===== config.mk =====
export PLATFORM = asap7
export DESIGN_NAME = stopwatch_counter_flat
export DESIGN_NICKNAME = d
export VERILOG_FILES = /design/src/rtl/stopwatch_pkg.sv /design/src/rtl/stopwatch_counter_if.sv /design/src/rtl/stopwatch_counter_bcd2.sv /design/src/rtl/stopwatch_counter.sv /design/src/flat_wrapper.sv
export SDC_FILE = /design/constraint.sdc
export NUM_CORES = 1
export LEC_CHECK = 0
export BUFFER_PORTS_ARGS = -buffer_cell BUFx2_ASAP7_75t_R
export CORE_MARGIN = 1.2
export CORE_UTILIZATION = 49
export CORNER = TC
export DETAILED_ROUTE_END_ITERATION = 7
export PLACE_DENSITY = 0.76
export RECOVER_POWER = 25
export SLEW_MARGIN = 5
export SYNTH_ARGS = -nofsm -noshare
export SYNTH_HDL_FRONTEND = slang
export SYNTH_SLANG_ARGS = --single-unit

===== constraint.sdc =====
# times in ps, capacitances in fF
create_clock -name clk_in -period 270 [get_ports clk_in]
set_input_delay 54 -clock clk_in [delete_from_list [all_inputs] [get_ports clk_in]]
set_output_delay 54 -clock clk_in [all_outputs]
set_load 10 [all_outputs]

===== src/rtl/stopwatch_pkg.sv =====
// Shared types and defaults for the MM:SS stopwatch.
// Covers the state encoding, the BCD digit type and the default field maxima.
package stopwatch_pkg;

  localparam int BCD_W       = 4;
  localparam int MIN_MAX_DEF = 59;
  localparam int SEC_MAX_DEF = 59;

  typedef logic [BCD_W-1:0] bcd_t;

  typedef enum logic [1:0] {
    RUN    = 2'd0,
    PAUSED = 2'd1,
    ADJUST = 2'd2
  } sw_state_e;

endpackage


===== src/rtl/stopwatch_counter_if.sv =====
// Control/display bundle between the stopwatch and its environment.
// The optional blink port pair is present only when STOPWATCH_BLINK_EN is defined.
interface stopwatch_counter_if;
  import stopwatch_pkg::*;

  logic clk_1hz;
  logic clk_2hz;
  logic pause_btn;
  logic adj;
  logic sel;
  bcd_t min_tens;
  bcd_t min_ones;
  bcd_t sec_tens;
  bcd_t sec_ones;
  logic paused;
  logic adjusting;
`ifdef STOPWATCH_BLINK_EN
  logic       clk_blink;
  logic [3:0] blank;
`endif

  modport master (
    output clk_1hz, clk_2hz, pause_btn, adj, sel,
`ifdef STOPWATCH_BLINK_EN
    output clk_blink,
    input  blank,
`endif
    input  min_tens, min_ones, sec_tens, sec_ones, paused, adjusting
  );

  modport slave (
    input  clk_1hz, clk_2hz, pause_btn, adj, sel,
`ifdef STOPWATCH_BLINK_EN
    input  clk_blink,
    output blank,
`endif
    output min_tens, min_ones, sec_tens, sec_ones, paused, adjusting
  );

endinterface


===== src/rtl/stopwatch_counter_bcd2.sv =====
// Two-digit BCD counter 00..MAX; inc advances by one, wrapping MAX->00.
// carry is combinational and pulses in the cycle the wrap is taken.
module bcd2_counter
  import stopwatch_pkg::*;
#(
  parameter int MAX = 59
) (
  input  logic clk_in,
  input  logic rst,
  input  logic inc,
  output bcd_t tens,
  output bcd_t ones,
  output logic carry
);

  localparam bcd_t MAX_TENS = BCD_W'(MAX / 10);
  localparam bcd_t MAX_ONES = BCD_W'(MAX % 10);

  bcd_t tens_q, tens_d;
  bcd_t ones_q, ones_d;

  always_comb begin
    tens_d = tens_q;
    ones_d = ones_q;
    carry  = 1'b0;
    if (inc) begin
      if (tens_q == MAX_TENS && ones_q == MAX_ONES) begin
        tens_d = '0;
        ones_d = '0;
        carry  = 1'b1;
      end else if (ones_q == bcd_t'(9)) begin
        ones_d = '0;
        tens_d = tens_q + bcd_t'(1);
      end else begin
        ones_d = ones_q + bcd_t'(1);
      end
    end
  end

  always_ff @(posedge clk_in) begin
    if (rst) begin
      tens_q <= '0;
      ones_q <= '0;
    end else begin
      tens_q <= tens_d;
      ones_q <= ones_d;
    end
  end

  assign tens = tens_q;
  assign ones = ones_q;

endmodule


===== src/rtl/stopwatch_counter.sv =====
// MM:SS BCD stopwatch with run/pause/adjust, clocked by edges of sampled 1 Hz / 2 Hz levels.
// Optional blink blanking of the adjusted field under STOPWATCH_BLINK_EN.
module stopwatch_counter
  import stopwatch_pkg::*;
#(
  parameter int MIN_MAX = MIN_MAX_DEF,
  parameter int SEC_MAX = SEC_MAX_DEF
) (
  input logic                clk_in,
  input logic                rst,
  stopwatch_counter_if.slave sw
);

  logic      s1_q, s1_d;
  logic      s2_q, s2_d;
  logic      pause_q, pause_d;
  logic      adjusting_q, adjusting_d;
  sw_state_e state_q, state_d;
  logic      tick_1, tick_2;
  logic      sec_inc, min_inc;
  logic      sec_carry, min_carry_unused;

  always_comb begin
    s1_d        = sw.clk_1hz;
    s2_d        = sw.clk_2hz;
    tick_1      = sw.clk_1hz & ~s1_q;
    tick_2      = sw.clk_2hz & ~s2_q;
    pause_d     = pause_q ^ sw.pause_btn;
    // adj outranks the pause toggle; the flag still flips underneath ADJUST
    state_d     = sw.adj ? ADJUST : (pause_d ? PAUSED : RUN);
    adjusting_d = (state_d == ADJUST);
    sec_inc     = 1'b0;
    min_inc     = 1'b0;
    unique case (state_q)
      RUN: begin
        sec_inc = tick_1;
        min_inc = sec_carry;
      end
      ADJUST: begin
        sec_inc = tick_2 & sw.sel;
        min_inc = tick_2 & ~sw.sel;
      end
      default: ;
    endcase
  end

  always_ff @(posedge clk_in) begin
    if (rst) begin
      s1_q        <= 1'b1;
      s2_q        <= 1'b1;
      pause_q     <= 1'b0;
      adjusting_q <= 1'b0;
      state_q     <= RUN;
    end else begin
      s1_q        <= s1_d;
      s2_q        <= s2_d;
      pause_q     <= pause_d;
      adjusting_q <= adjusting_d;
      state_q     <= state_d;
    end
  end

  bcd2_counter #(.MAX(SEC_MAX)) u_sec (
    .clk_in (clk_in),
    .rst    (rst),
    .inc    (sec_inc),
    .tens   (sw.sec_tens),
    .ones   (sw.sec_ones),
    .carry  (sec_carry)
  );

  bcd2_counter #(.MAX(MIN_MAX)) u_min (
    .clk_in (clk_in),
    .rst    (rst),
    .inc    (min_inc),
    .tens   (sw.min_tens),
    .ones   (sw.min_ones),
    .carry  (min_carry_unused)
  );

  assign sw.paused    = pause_q;
  assign sw.adjusting = adjusting_q;

`ifdef STOPWATCH_BLINK_EN
  logic [3:0] blank_q, blank_d;

  always_comb begin
    blank_d = 4'b0000;
    if (state_q == ADJUST) begin
      blank_d = sw.sel ? {2'b00, {2{sw.clk_blink}}} : {{2{sw.clk_blink}}, 2'b00};
    end
  end

  always_ff @(posedge clk_in) begin
    if (rst) blank_q <= 4'b0000;
    else     blank_q <= blank_d;
  end

  assign sw.blank = blank_q;
`endif

endmodule


===== src/flat_wrapper.sv =====
// flat-port wrapper written by rule: the top's interface ports become plain ports
module stopwatch_counter_flat import stopwatch_pkg::*;
#(
  parameter int MIN_MAX = MIN_MAX_DEF,
  parameter int SEC_MAX = SEC_MAX_DEF
)
  (clk_in, rst, sw_clk_1hz, sw_clk_2hz, sw_pause_btn, sw_adj, sw_sel, sw_min_tens, sw_min_ones, sw_sec_tens, sw_sec_ones, sw_paused, sw_adjusting);
  stopwatch_counter_if sw_i ();
  input logic clk_in;
  input logic rst;
  input wire logic [$bits(sw_i.clk_1hz)-1:0] sw_clk_1hz;
  input wire logic [$bits(sw_i.clk_2hz)-1:0] sw_clk_2hz;
  input wire logic [$bits(sw_i.pause_btn)-1:0] sw_pause_btn;
  input wire logic [$bits(sw_i.adj)-1:0] sw_adj;
  input wire logic [$bits(sw_i.sel)-1:0] sw_sel;
  output wire logic [$bits(sw_i.min_tens)-1:0] sw_min_tens;
  output wire logic [$bits(sw_i.min_ones)-1:0] sw_min_ones;
  output wire logic [$bits(sw_i.sec_tens)-1:0] sw_sec_tens;
  output wire logic [$bits(sw_i.sec_ones)-1:0] sw_sec_ones;
  output wire logic [$bits(sw_i.paused)-1:0] sw_paused;
  output wire logic [$bits(sw_i.adjusting)-1:0] sw_adjusting;
  assign sw_i.clk_1hz = sw_clk_1hz;
  assign sw_i.clk_2hz = sw_clk_2hz;
  assign sw_i.pause_btn = sw_pause_btn;
  assign sw_i.adj = sw_adj;
  assign sw_i.sel = sw_sel;
  assign sw_min_tens = sw_i.min_tens;
  assign sw_min_ones = sw_i.min_ones;
  assign sw_sec_tens = sw_i.sec_tens;
  assign sw_sec_ones = sw_i.sec_ones;
  assign sw_paused = sw_i.paused;
  assign sw_adjusting = sw_i.adjusting;
  stopwatch_counter #(.MIN_MAX(MIN_MAX), .SEC_MAX(SEC_MAX)) u_core (.clk_in(clk_in), .rst(rst), .sw(sw_i));
endmodule

===== asap7_excerpts/config.mk =====
# From asap7/config.mk (excerpt)
# The design's config.mk overrides what is set with ?=.
export DONT_USE_CELLS          = *x1p*_ASAP7* *xp*_ASAP7*
export DONT_USE_CELLS          += SDF* ICG*
export PLACE_DENSITY ?= 0.60
export MIN_ROUTING_LAYER       ?= M2
export MIN_CLK_ROUTING_LAYER   ?= M4
export MAX_ROUTING_LAYER       ?= M7

===== asap7_excerpts/tech.lef =====
# From asap7/lef/asap7_tech_1x_201209.lef (excerpt)
LAYER M1
  TYPE ROUTING ;
  DIRECTION VERTICAL ;
  PITCH 0.036 ;
  WIDTH 0.018 ;
END M1
LAYER M2
  TYPE ROUTING ;
  DIRECTION HORIZONTAL ;
  WIDTH 0.018 ;
  PITCH 0.045 0.036 ;
END M2
LAYER M3
  TYPE ROUTING ;
  DIRECTION VERTICAL ;
  PITCH 0.036 ;
  WIDTH 0.018 ;
END M3
LAYER M4
  TYPE ROUTING ;
  DIRECTION HORIZONTAL ;
  PITCH 0.048 ;
  WIDTH 0.024 ;
END M4
LAYER M5
  TYPE ROUTING ;
  DIRECTION VERTICAL ;
  PITCH 0.048 ;
  WIDTH 0.024 ;
END M5
LAYER M6
  TYPE ROUTING ;
  DIRECTION HORIZONTAL ;
  PITCH 0.064 ;
  WIDTH 0.032 ;
END M6
LAYER M7
  TYPE ROUTING ;
  DIRECTION VERTICAL ;
  PITCH 0.064 ;
  WIDTH 0.032 ;
  TYPE ROUTING ;
  DIRECTION VERTICAL ;
END M7
# From asap7/lef/asap7sc7p5t_28_R_1x_220121a.lef (excerpt)
SITE asap7sc7p5t
  CLASS CORE ;
  SIZE 0.054 BY 0.270 ;
END asap7sc7p5t

===== asap7_excerpts/setRC.tcl =====
# From asap7/setRC.tcl (excerpt)
# Resistance in kohm and capacitance in fF, per um of wire. Final timing uses extracted values instead.
set_layer_rc -layer M2 -resistance 4.62311E-02 -capacitance 1.84542E-01
set_layer_rc -layer M3 -resistance 3.63251E-02 -capacitance 1.53955E-01
set_layer_rc -layer M4 -resistance 2.03083E-02 -capacitance 1.89434E-01
set_layer_rc -layer M5 -resistance 1.93005E-02 -capacitance 1.71593E-01
set_layer_rc -layer M6 -resistance 1.18619E-02 -capacitance 1.76146E-01
set_layer_rc -layer M7 -resistance 1.25311E-02 -capacitance 1.47030E-01
set_wire_rc -signal -resistance 3.23151E-02 -capacitance 1.73323E-01
set_wire_rc -clock -resistance 5.13971E-02 -capacitance 1.44549E-01

===== asap7_excerpts/cells.lib =====
/* Excerpt of the cell library that the flow read, with its values unchanged. Cells: for some kinds
   of gate, the type with the most instances after synthesis of run 1. It also covers part of the
   worst setup path after synthesis of run 1. Some of that path's arcs have their delay table, with
   only the index points near the path's slews and loads. Units and nominal conditions, the same in
   each file, are given once. Other cells, attributes and tables are omitted. */
/* asap7/lib/NLDM/asap7sc7p5t_INVBUF_RVT_TT_nldm_220122.lib.gz */
library (asap7sc7p5t_INVBUF_RVT_TT_nldm_211120) {
  delay_model : table_lookup;
  capacitive_load_unit (1,ff);
  leakage_power_unit : "1pW";
  time_unit : "1ps";
  voltage_unit : "1V";
  input_threshold_pct_fall : 50;
  input_threshold_pct_rise : 50;
  nom_temperature : 25;
  nom_voltage : 0.7;
  output_threshold_pct_fall : 50;
  output_threshold_pct_rise : 50;
  slew_lower_threshold_pct_fall : 10;
  slew_lower_threshold_pct_rise : 10;
  slew_upper_threshold_pct_fall : 90;
  slew_upper_threshold_pct_rise : 90;
  operating_conditions (PVT_0P7V_25C) {
    process : 1;
    temperature : 25;
    voltage : 0.7;
  }
  lu_table_template (delay_template_7x7_x1) {
    variable_1 : input_net_transition;
    variable_2 : total_output_net_capacitance;
  }
  cell (INVx1_ASAP7_75t_R) {
    area : 0.04374;
    leakage_power () {
      value : 51.1588;
    }
    pin (Y) {
      direction : output;
      function : "!A";
      timing () {
        related_pin : "A";
        timing_sense : negative_unate;
        timing_type : combinational;
        cell_fall (delay_template_7x7_x1) {
          index_1 ("10, 20, 40");
          index_2 ("11.52, 23.04, 46.08");
          values ( \
            "42.761, 80.0613, 154.617", \
            "46.399, 83.5346, 158.105", \
            "53.655, 90.7296, 165.181" \
          );
        }
      }
    }
    pin (A) {
      direction : input;
      capacitance : 0.619928;
    }
  }
}
/* asap7/lib/NLDM/asap7sc7p5t_OA_RVT_TT_nldm_211120.lib.gz */
library (asap7sc7p5t_OA_RVT_TT_nldm_211120) {
  cell (OA21x2_ASAP7_75t_R) {
    area : 0.10206;
    leakage_power () {
      value : 177.822;
    }
    pin (Y) {
      direction : output;
      function : "(A1 * B) + (A2 * B)";
    }
    pin (A1) {
      direction : input;
      capacitance : 0.554684;
    }
    pin (A2) {
      direction : input;
      capacitance : 0.584891;
    }
    pin (B) {
      direction : input;
      capacitance : 0.572654;
    }
  }
}
/* asap7/lib/NLDM/asap7sc7p5t_SEQ_RVT_TT_nldm_220123.lib */
library (asap7sc7p5t_SEQ_RVT_TT_nldm_220123) {
  lu_table_template (delay_template_7x7) {
    variable_1 : input_net_transition;
    variable_2 : total_output_net_capacitance;
  }
  cell (DFFHQNx1_ASAP7_75t_R) {
    area : 0.2916;
    leakage_power () {
      value : 229.737;
    }
    pin (QN) {
      direction : output;
      function : "IQN";
      timing () {
        related_pin : "CLK";
        timing_sense : non_unate;
        timing_type : rising_edge;
        cell_rise (delay_template_7x7) {
          index_1 ("5, 10, 20");
          index_2 ("2.88, 5.76");
          values ( \
            "59.6949, 73.0025", \
            "61.4278, 74.7336", \
            "64.6866, 77.9935" \
          );
        }
      }
    }
    pin (CLK) {
      direction : input;
      capacitance : 0.474736;
    }
    pin (D) {
      direction : input;
      capacitance : 0.558822;
    }
    ff (IQN,IQNN) {
      clocked_on : "CLK";
      next_state : "!D";
    }
  }
}
/* asap7/lib/NLDM/asap7sc7p5t_SIMPLE_RVT_TT_nldm_211120.lib.gz */
library (asap7sc7p5t_SIMPLE_RVT_TT_nldm_211120) {
  lu_table_template (delay_template_7x7_x1) {
    variable_1 : input_net_transition;
    variable_2 : total_output_net_capacitance;
  }
  cell (NAND2x1_ASAP7_75t_R) {
    area : 0.08748;
    pin (Y) {
      direction : output;
      function : "(!A) + (!B)";
      timing () {
        related_pin : "B";
        timing_sense : negative_unate;
        timing_type : combinational;
        cell_rise (delay_template_7x7_x1) {
          index_1 ("10, 20");
          index_2 ("0.72, 1.44");
          values ( \
            "10.162, 13.1686", \
            "13.3084, 16.7799" \
          );
        }
      }
    }
    pin (A) {
      direction : input;
      capacitance : 0.990183;
    }
    pin (B) {
      direction : input;
      capacitance : 0.990331;
    }
  }
  cell (OR3x1_ASAP7_75t_R) {
    area : 0.08748;
    leakage_power () {
      value : 98.7865;
    }
    pin (Y) {
      direction : output;
      function : "(A) + (B) + (C)";
    }
    pin (A) {
      direction : input;
      capacitance : 0.591509;
    }
    pin (B) {
      direction : input;
      capacitance : 0.553062;
    }
    pin (C) {
      direction : input;
      capacitance : 0.553348;
    }
  }
  cell (OR4x1_ASAP7_75t_R) {
    area : 0.10206;
    pin (Y) {
      direction : output;
      function : "(A) + (B) + (C) + (D)";
      timing () {
        related_pin : "C";
        timing_sense : positive_unate;
        timing_type : combinational;
        cell_fall (delay_template_7x7_x1) {
          index_1 ("80, 160");
          index_2 ("1.44, 2.88, 5.76, 11.52");
          values ( \
            "53.1594, 59.9944, 71.2785, 91.1183", \
            "62.252, 69.3914, 80.9664, 101.113" \
          );
        }
      }
      timing () {
        related_pin : "D";
        timing_sense : positive_unate;
        timing_type : combinational;
        cell_fall (delay_template_7x7_x1) {
          index_1 ("5, 10, 20, 40, 80");
          index_2 ("0.72, 1.44, 2.88");
          values ( \
            "36.674, 40.7448, 47.3437", \
            "37.6846, 41.7428, 48.3407", \
            "39.549, 43.6281, 50.2253", \
            "42.9612, 47.0284, 53.5922", \
            "47.8582, 52.0525, 58.8766" \
          );
        }
      }
    }
    pin (A) {
      direction : input;
      capacitance : 0.596175;
    }
    pin (B) {
      direction : input;
      capacitance : 0.551855;
    }
    pin (C) {
      direction : input;
      capacitance : 0.547777;
    }
    pin (D) {
      direction : input;
      capacitance : 0.567232;
    }
  }
}

# --- Cells and area after synthesis of run 1, for the excerpt's cell types ---
synth_cells_by_type:
  columns: ["lib_cell", "count", "area_um2"]
  rows:
  - ["DFFHQNx1", 21, 6.124]
  - ["INVx1", 20, 0.875]
  - ["OR3x1", 9, 0.787]
  - ["OA21x2", 8, 0.816]
  - ["OR4x1", 7, 0.714]
  - ["NAND2x1", 5, 0.437]
  - ["other types (18)", 51, 5.613]
  - ["total", 121, 15.367]

# --- Slew, load and delay along the worst setup path after synthesis of run 1 ---
# OpenSTA, ideal clock, no wires.
synth_launch:
  kind: "reg2reg"
  launch_clock_arrival_ps: 0.0
synth_path_arcs:
  columns: ["lib_cell", "pins", "edges", "in_slew_ps", "output_load_fF", "arc_delay_ps", "t_out_ps"]
  rows:
  - ["DFFHQNx1", "CLK->QN", "rise->rise", 0.0, 3.00, 58.5, 58.5]
  - ["INVx1", "A->Y", "rise->fall", 38.2, 11.56, 53.1, 111.6]
  - ["OR4x1", "C->Y", "fall->fall", 80.4, 3.90, 64.1, 175.7]
  - ["OR4x1", "D->Y", "fall->fall", 36.7, 1.52, 46.8, 222.5]
  - ["OR4x1", "D->Y", "fall->fall", 19.9, 0.99, 41.1, 263.6]
  - ["NAND2x1", "B->Y", "fall->rise", 17.4, 0.56, 11.7, 275.3]
synth_path_end:
  arrival_ps: 275.3
  required_ps: 249.3
  setup_slack_ps: -26.0

==> results of run 1 <==
==> power by group <==
group | switching, mW | internal, mW | total, mW
clock | 0.0284 | 0.0152 | 0.0436
combinational | 0.00911 | 0.00531 | 0.0144
sequential | 0.00169 | 0.0931 | 0.0948
total | 0.0392 | 0.114 | 0.153
==> routing by layer <==
| metal | track usage, % | vias up | wire, um |
|---|---|---|---|
| M7 | 0 | - | 0 |
| M6 | 0 | 0 | 0 |
| M5 | 2.67 | 0 | 15 |
| M4 | 2.17 | 18 | 20 |
| M3 | 10.8 | 48 | 131 |
| M2 | 12.0 | 603 | 113 |
| M1 | - | 480 | - |
==> worst max-delay path: cells and delay by family (launching register included) <==
kind	cells	cell delay, ps
flops	1	73
buf+inv	1	14
simple gates	2	77
compound gates	3	95
==> cell usage after synthesis (all sizes together) <==
cell	count
AOI21	3
OA211	2
XOR2	1
AND5	3
OR3	9
AND4	6
AND3	5
NOR2	3
OAI21	4
OR4	7
INV	24
OR2	3
XNOR2	4
OA21	8
AO21	4
OA31	2
NAND2	5
DFFHQN	21
AND2	5
BUF	2
==> worst min-delay path by stage <==
stage	from	to	slack (ps)
6_report	sw_adj	u_core.state_q[1]$_SDFF_PP0_	21
3_5_place_dp	u_core.u_sec.ones[2]$_SDFFE_PP0P_	u_core.u_sec.ones[3]$_SDFFE_PP0P_	68
5_1_grt	sw_adj	u_core.state_q[1]$_SDFF_PP0_	19
2_1_floorplan	sw_adj	u_core.state_q[1]$_SDFF_PP0_	61
4_1_cts	sw_adj	u_core.state_q[0]$_SDFF_PP0_	21
3_3_place_gp	u_core.u_sec.ones[0]$_SDFFE_PP0P_	u_core.u_sec.ones[0]$_SDFFE_PP0P_	66
==> kinds of logic (layout without fill, tap and decap cells) <==
logic type      Yosys count  in the layout
compound gates           23             23
xor+xnor                  5              5
buf+inv                  26             60
flops                    21             21
simple gates             46             46
==> area by class of cell <==
cell class                      instances  area [um2]
Multi-Input combinational cell         74        7.98
Fill cell                             172        10.6
Sequential cell                        21        6.12
Timing Repair Buffer                   32        2.43
Inverter                               24        1.17
Tap cell                               40        1.17
Clock buffer                            4       0.292
==> per-stage QoR <==
stage	setup WS (ps)	utilization [%]	power (mW)	hold slack, ps	std cells
3_5_place_dp	6.37	63.2	0.113	68.0	190
6_report	7.47	64.4	0.153	21.5	195
4_1_cts	0.191	64.2	0.153	21.0	194
5_1_grt	1.44	64.4	0.157	19.4	195
3_3_place_gp	9.33	63.2	0.113	66.2	190
2_1_floorplan	-16.1	-	0.109	61.0	121
==> registers in the layout, summed over array words and instances, names as in the netlist <==
| register | flops |
|---|---|
| u_core.u_min.ones | 4 |
| u_core.u_min.tens | 4 |
| u_core.u_sec.ones | 4 |
| u_core.u_sec.tens | 4 |
| u_core.state_q | 2 |
| u_core.s1_q | 1 |
| u_core.s2_q | 1 |
| u_core.sw.paused | 1 |
==> impl_results.md, run 1 <==
- Number of remaining DRC errors: 0
- Row Count: 20
- Hold Fails Final Rpt: 0
- Most frequent cells in the layout: BUFx2 (29), DFFHQNx1 (21), INVx1 (18)
- CP Class: register to register
- Cells on Worst Hold Path: 2
- R2r setup slk: 7 ps
- First-pass GRT wire length: slightly below 500 um
- XOR/XNOR Fraction of Synth Area: 5.22%
- Vias in the first global route: 1173
- Reg-to-reg endpoint: u_core.u_min.tens[2]$_SDFFE_PP0P_
- Largest net degree at the start of global routing: 13
- Starting Density: 51.7%
- DIE WIDTH: 8 um
- TritonRoute pass-1 iters: 2
- CP Data Arrival Time: 309 ps
- Most common cell after layout, fill and taps aside: BUFx2
- GP Congestion: 0.464
- Root Driver: BUFx2
- Setup TNS: 0 ps
- Synth Register Bits: 21
- Vias/cell: roughly 6
- Yosys top cell by area: DFFHQNx1
- Final Max Tran Viols: 0
- CTS buffer count: 3
- Worst EP required: between 300 and 400 ps
- Cts hold-fix bufs: 0
- Tmin final: 263 ps
- Start point of the critical path: u_core.state_q[1]$_SDFF_PP0_
- Core area: roughly 30 um2
- Syn Nets: around 130
- Adder-cell share of the synthesized area: 0%
- # clock sinks: 21
- Hold crit path type: input port to register
- Layout Area Growth over Synthesis: 24.7%
- CTS resizes: 0
- Status: complete, no violations
- Via count: 1149
- Worst r2r src: u_core.state_q[1]$_SDFF_PP0_
- Cells after Synth: 121
- Skew-Pair Late Insertion Delay: ~48 ps
- CP startpoint kind: register
- Final instance area: about 19 um2
- Syn avg cell area: ~0.13 um2
- Area after DPL: 18.8 um2
- N_diodes: 0
- CTS tree: done
- P_leak: roughly 19 nW
- Post-route clock period utilization: 97.2%
- Area contributors post-synth: DFFHQNx1 (40%), INVx1 (5.7%), OA21x2 (5.3%)
- Cell Area, Synth: approximately 15 um2
- Sequential element share of the synthesized area: ~40%
- Crit end category: register
- DP HPWL: approximately 220 um
- Worst slew pin tran: 82.1 ps
- ANT nets after route: 0
- GRT Resource Usage Total: roughly 5.6%
- H-tree levels: 1
- Global route overflow: 0
- VDD IR max: approximately 4.4 mV
- Worst path max stage delay: ~73 ps
- CP cell instances: INVx4 -> AND5x2 -> OA21x2 -> AOI21x1 -> OR4x1 -> OA211x2
- Die height: 8 um
- Post-synth top area share: between 30% and 40%
- Share of cells above drive strength 1: a little under half
- Worst-path clk slew: approximately 37 ps
- Input/output buffers: 24
- Post-synthesis simple-gate area fraction: about 29%
- Nets@finish: 163
- Largest family of logic cells by synthesized area: simple AND/OR/NAND/NOR gates
- Starting DRC count in detailed routing: 28
- Final Skew: between 4 and 5 ps
- Relative slew slack: approximately three quarters
- I/O pin total: 25
- Total setup buffers inserted after CTS: 0
- PwrDens: 7970 mW/mm2
- Yosys cell types: 24
- FF-to-FF path depth: 6
- Fmax: about 3.8 GHz
- Routed wire length: about 280 um
- Crit path to: u_core.u_min.tens[2]$_SDFFE_PP0P_
- Worst Path Max Fanout: 10
- CP max-delay cell: DFFHQNx1
- Complex-gate fraction of the synthesized area: between 10% and 20%
- RSZ-0062 raised after global routing: false
- Setup-violating endpoint count in the final report: 0
- Longest Clk Path Bufs: 2
- Synth warn: 1
- Max_cap viols: 0
- WL/cell: roughly 1.4 um
- Die Footprint: about 64 um2
Power figures use the tool's default switching activity.
==> inputs of run 2 (changes only) <==
- CORE_UTILIZATION: 49 -> 54
- PLACE_DENSITY: 0.76 -> 0.8
- RECOVER_POWER: 25 -> 100
- clock period: 270 -> 301 ps (I/O delays scaled with it)
==> run 2 against run 1 <==
Effect of this change: maximum frequency fell by 5.6%; die area down 6.5%; largest cell class unchanged; total power fell by 3.7%; largest power group unchanged; core utilization increased by 4.0 points; register-to-register slack improved by 15 ps; routed wire length fell by 3.6%; sequential share of layout area increased by 1.0 points; highest routed layer unchanged; combinational power decreased by 12%.
==> impl_results.md, run 2 (synthesis results as in run 1) <==
- Vias in the first global route: 1125 (was 1173)
- First-pass GRT wire length: 454 um (was 490 um)
- P_leak: 17.7 nW (was 19.0 nW)
- Setup-violating endpoint count in the final report: 0 (unchanged)
- Sequential share of power: 57.8% (was 62.0%)
- Share of cells above drive strength 1: 40.5% (was 45.8%)
- Fmax: 3.59 GHz (was 3.81 GHz)
- Switching pwr: 0.0349 mW (was 0.0392 mW)
- Routed wire length: 271 um (was 281 um)
- Total setup buffers inserted after CTS: 0 (unchanged)
- Worst EP required: 337 ps (was 317 ps)
- Starting DRC count in detailed routing: 27 (was 28)
- Int Pwr: 0.112 mW (was 0.114 mW)
- GRT Resource Usage Total: 5.89% (was 5.64%)
- Clk network pwr share: 33.7% (was 28.5%)
- FF-to-FF path depth: 6 (unchanged)
- Cells on Worst Hold Path: 3 (was 2)
- Largest net degree at the start of global routing: 13 (unchanged)
- Die height: 7.73 um (was 8 um)
- TritonRoute pass-1 iters: 2 (unchanged)
- Hold crit path type: input port to register (unchanged)
- Tmin final: 278 ps (was 263 ps)
- Fillers: 152 (was 172)
- WL/cell: 1.46 um (was 1.44 um)
- Dpl ws: 22.9 ps (was 6.37 ps)
- Final Max Tran Viols: 0 (unchanged)
- GP Congestion: 0.471 (was 0.464)
- Most frequent cells in the layout: BUFx2 (28), INVx1 (21), DFFHQNx1 (21) (was BUFx2 (29), DFFHQNx1 (21), INVx1 (18))
- H-tree levels: 1 (unchanged)
- CTS tree: done (unchanged)
- Setup TNS: 0 ps (unchanged)
- CP Class: register to register (unchanged)
- Combinational share of power: 8.6% (was 9.4%)
- Layout Area Growth over Synthesis: 20.8% (was 24.7%)
- Number of remaining DRC errors: 0 (unchanged)
- Final instance area: 18.6 um2 (was 19.2 um2)
- Worst Path Max Fanout: 5 (was 10)
- Relative slew slack: 73.1% (was 74.4%)
- Post-route clock period utilization: 92.4% (was 97.2%)
- Hold Fails Final Rpt: 0 (unchanged)
- Row Count: 19 (was 20)
- Skew-Pair Late Insertion Delay: 48 ps (about the same)
- VDD IR max: 4.55 mV (was 4.37 mV)
- Nets@finish: 156 (was 163)
- Placed cell count: 182 (was 190)
- Die Footprint: 59.8 um2 (was 64.0 um2)
- Cts hold-fix bufs: 0 (unchanged)
- Most common cell after layout, fill and taps aside: BUFx2 (unchanged)
- Via count: 1146 (was 1149)
- CP Data Arrival Time: 314 ps (was 309 ps)
- DP HPWL: 213 um (was 223 um)
- DIE WIDTH: 7.73 um (was 8 um)
- Crit end category: register (unchanged)
- I/O pin total: 25 (unchanged)
- CTS buffer count: 3 (unchanged)
- Vias/cell: 6.16 (was 5.89)
- Layout Cells excl Fill: 186 (was 195)
- Final setup margin: 22.8 ps (was 7.47 ps)
- # clock sinks: 21 (unchanged)
- RSZ-0062 raised after global routing: false (unchanged)
- Layout Utilization: 68.4% (was 64.4%)
- Root Driver: BUFx2 (unchanged)
- Status: complete, no violations (unchanged)
- CTS resizes: 0 (unchanged)
- Starting Density: 56.6% (was 51.7%)
- Input/output buffers: 24 (unchanged)
- Longest Clk Path Bufs: 2 (unchanged)
- Sw Share: 23.7% (was 25.6%)
- ANT nets after route: 0 (unchanged)
- Global route overflow: 0 (unchanged)
- CP startpoint kind: register (unchanged)
- Core area: 27.1 um2 (was 29.7 um2)
- Max_cap viols: 0 (unchanged)
- Worst slew pin tran: 85.9 ps (was 82.1 ps)
- Area after DPL: 18.2 um2 (was 18.8 um2)
- Worst hold slack: 26.4 ps (was 21.5 ps)
- N_diodes: 0 (unchanged)
- PwrDens: 7930 mW/mm2 (was 7970 mW/mm2)
- Worst-path clk slew: 37 ps (about the same)
- Tot Pwr: 0.147 mW (was 0.153 mW)
- Final Skew: 4.63 ps (was 4.48 ps)
## run 2: cell types whose count changed in the layout (fill, tap and decap cells not counted), sizes merged
cell,delta
BUF,-7
## run 2: cell type report
| type | instances | area, um2 | share of cell area [%] |
|---|---|---|---|
| multi-input combinational | 74 | 7.96 | 42.9 |
| sequential | 21 | 6.12 | 33.0 |
| timing repair buffer | 25 | 1.82 | 9.82 |
| inverter | 24 | 1.12 | 6.05 |
| tap | 38 | 1.11 | 5.97 |
| clock buffer | 4 | 0.423 | 2.28 |
## run 2: power by group through the flow
stage	clock, mW	sequential [mW]	combinational (mW)
2_1_floorplan	0	0.0885	0.00961
5_1_grt	0.0528	0.0851	0.0131
3_3_place_gp	0	0.0887	0.0125
4_1_cts	0.0501	0.0850	0.0126
3_5_place_dp	0	0.0887	0.0126
6_report	0.0495	0.0850	0.0126
## run 2: routing by layer
metal | track usage, % | routed length (um) | vias to the layer above
M6 | 0 | 0 | 0
M7 | 0 | 0 | -
M2 | 11.0 | 103 | 620
M1 | - | - | 466
M4 | 3.15 | 20 | 15
M3 | 12.8 | 136 | 45
M5 | 1.72 | 10 | 0
## run 2: path summary, 6_finish.rpt
kind / start / endpoint / slack (ps)
worst max-delay path: u_core.state_q[1]$_SDFF_PP0_ / u_core.u_min.ones[3]$_SDFFE_PP0P_ / 23
worst max register to register: u_core.state_q[1]$_SDFF_PP0_ / u_core.u_min.ones[3]$_SDFFE_PP0P_ / 23
worst min-delay path: sw_adj / u_core.state_q[0]$_SDFF_PP0_ / 26
worst min register to register: u_core.u_sec.ones[0]$_SDFFE_PP0P_ / u_core.u_sec.ones[0]$_SDFFE_PP0P_ / 65
## run 2: worst max-delay path, stage by stage (launching register included)
cell	delay (ps)
DFFHQNx1	73
INVx4	14
AND5x2	44
OA21x2	29
AO21x1	32
AND5x1	46
OA31x2	27
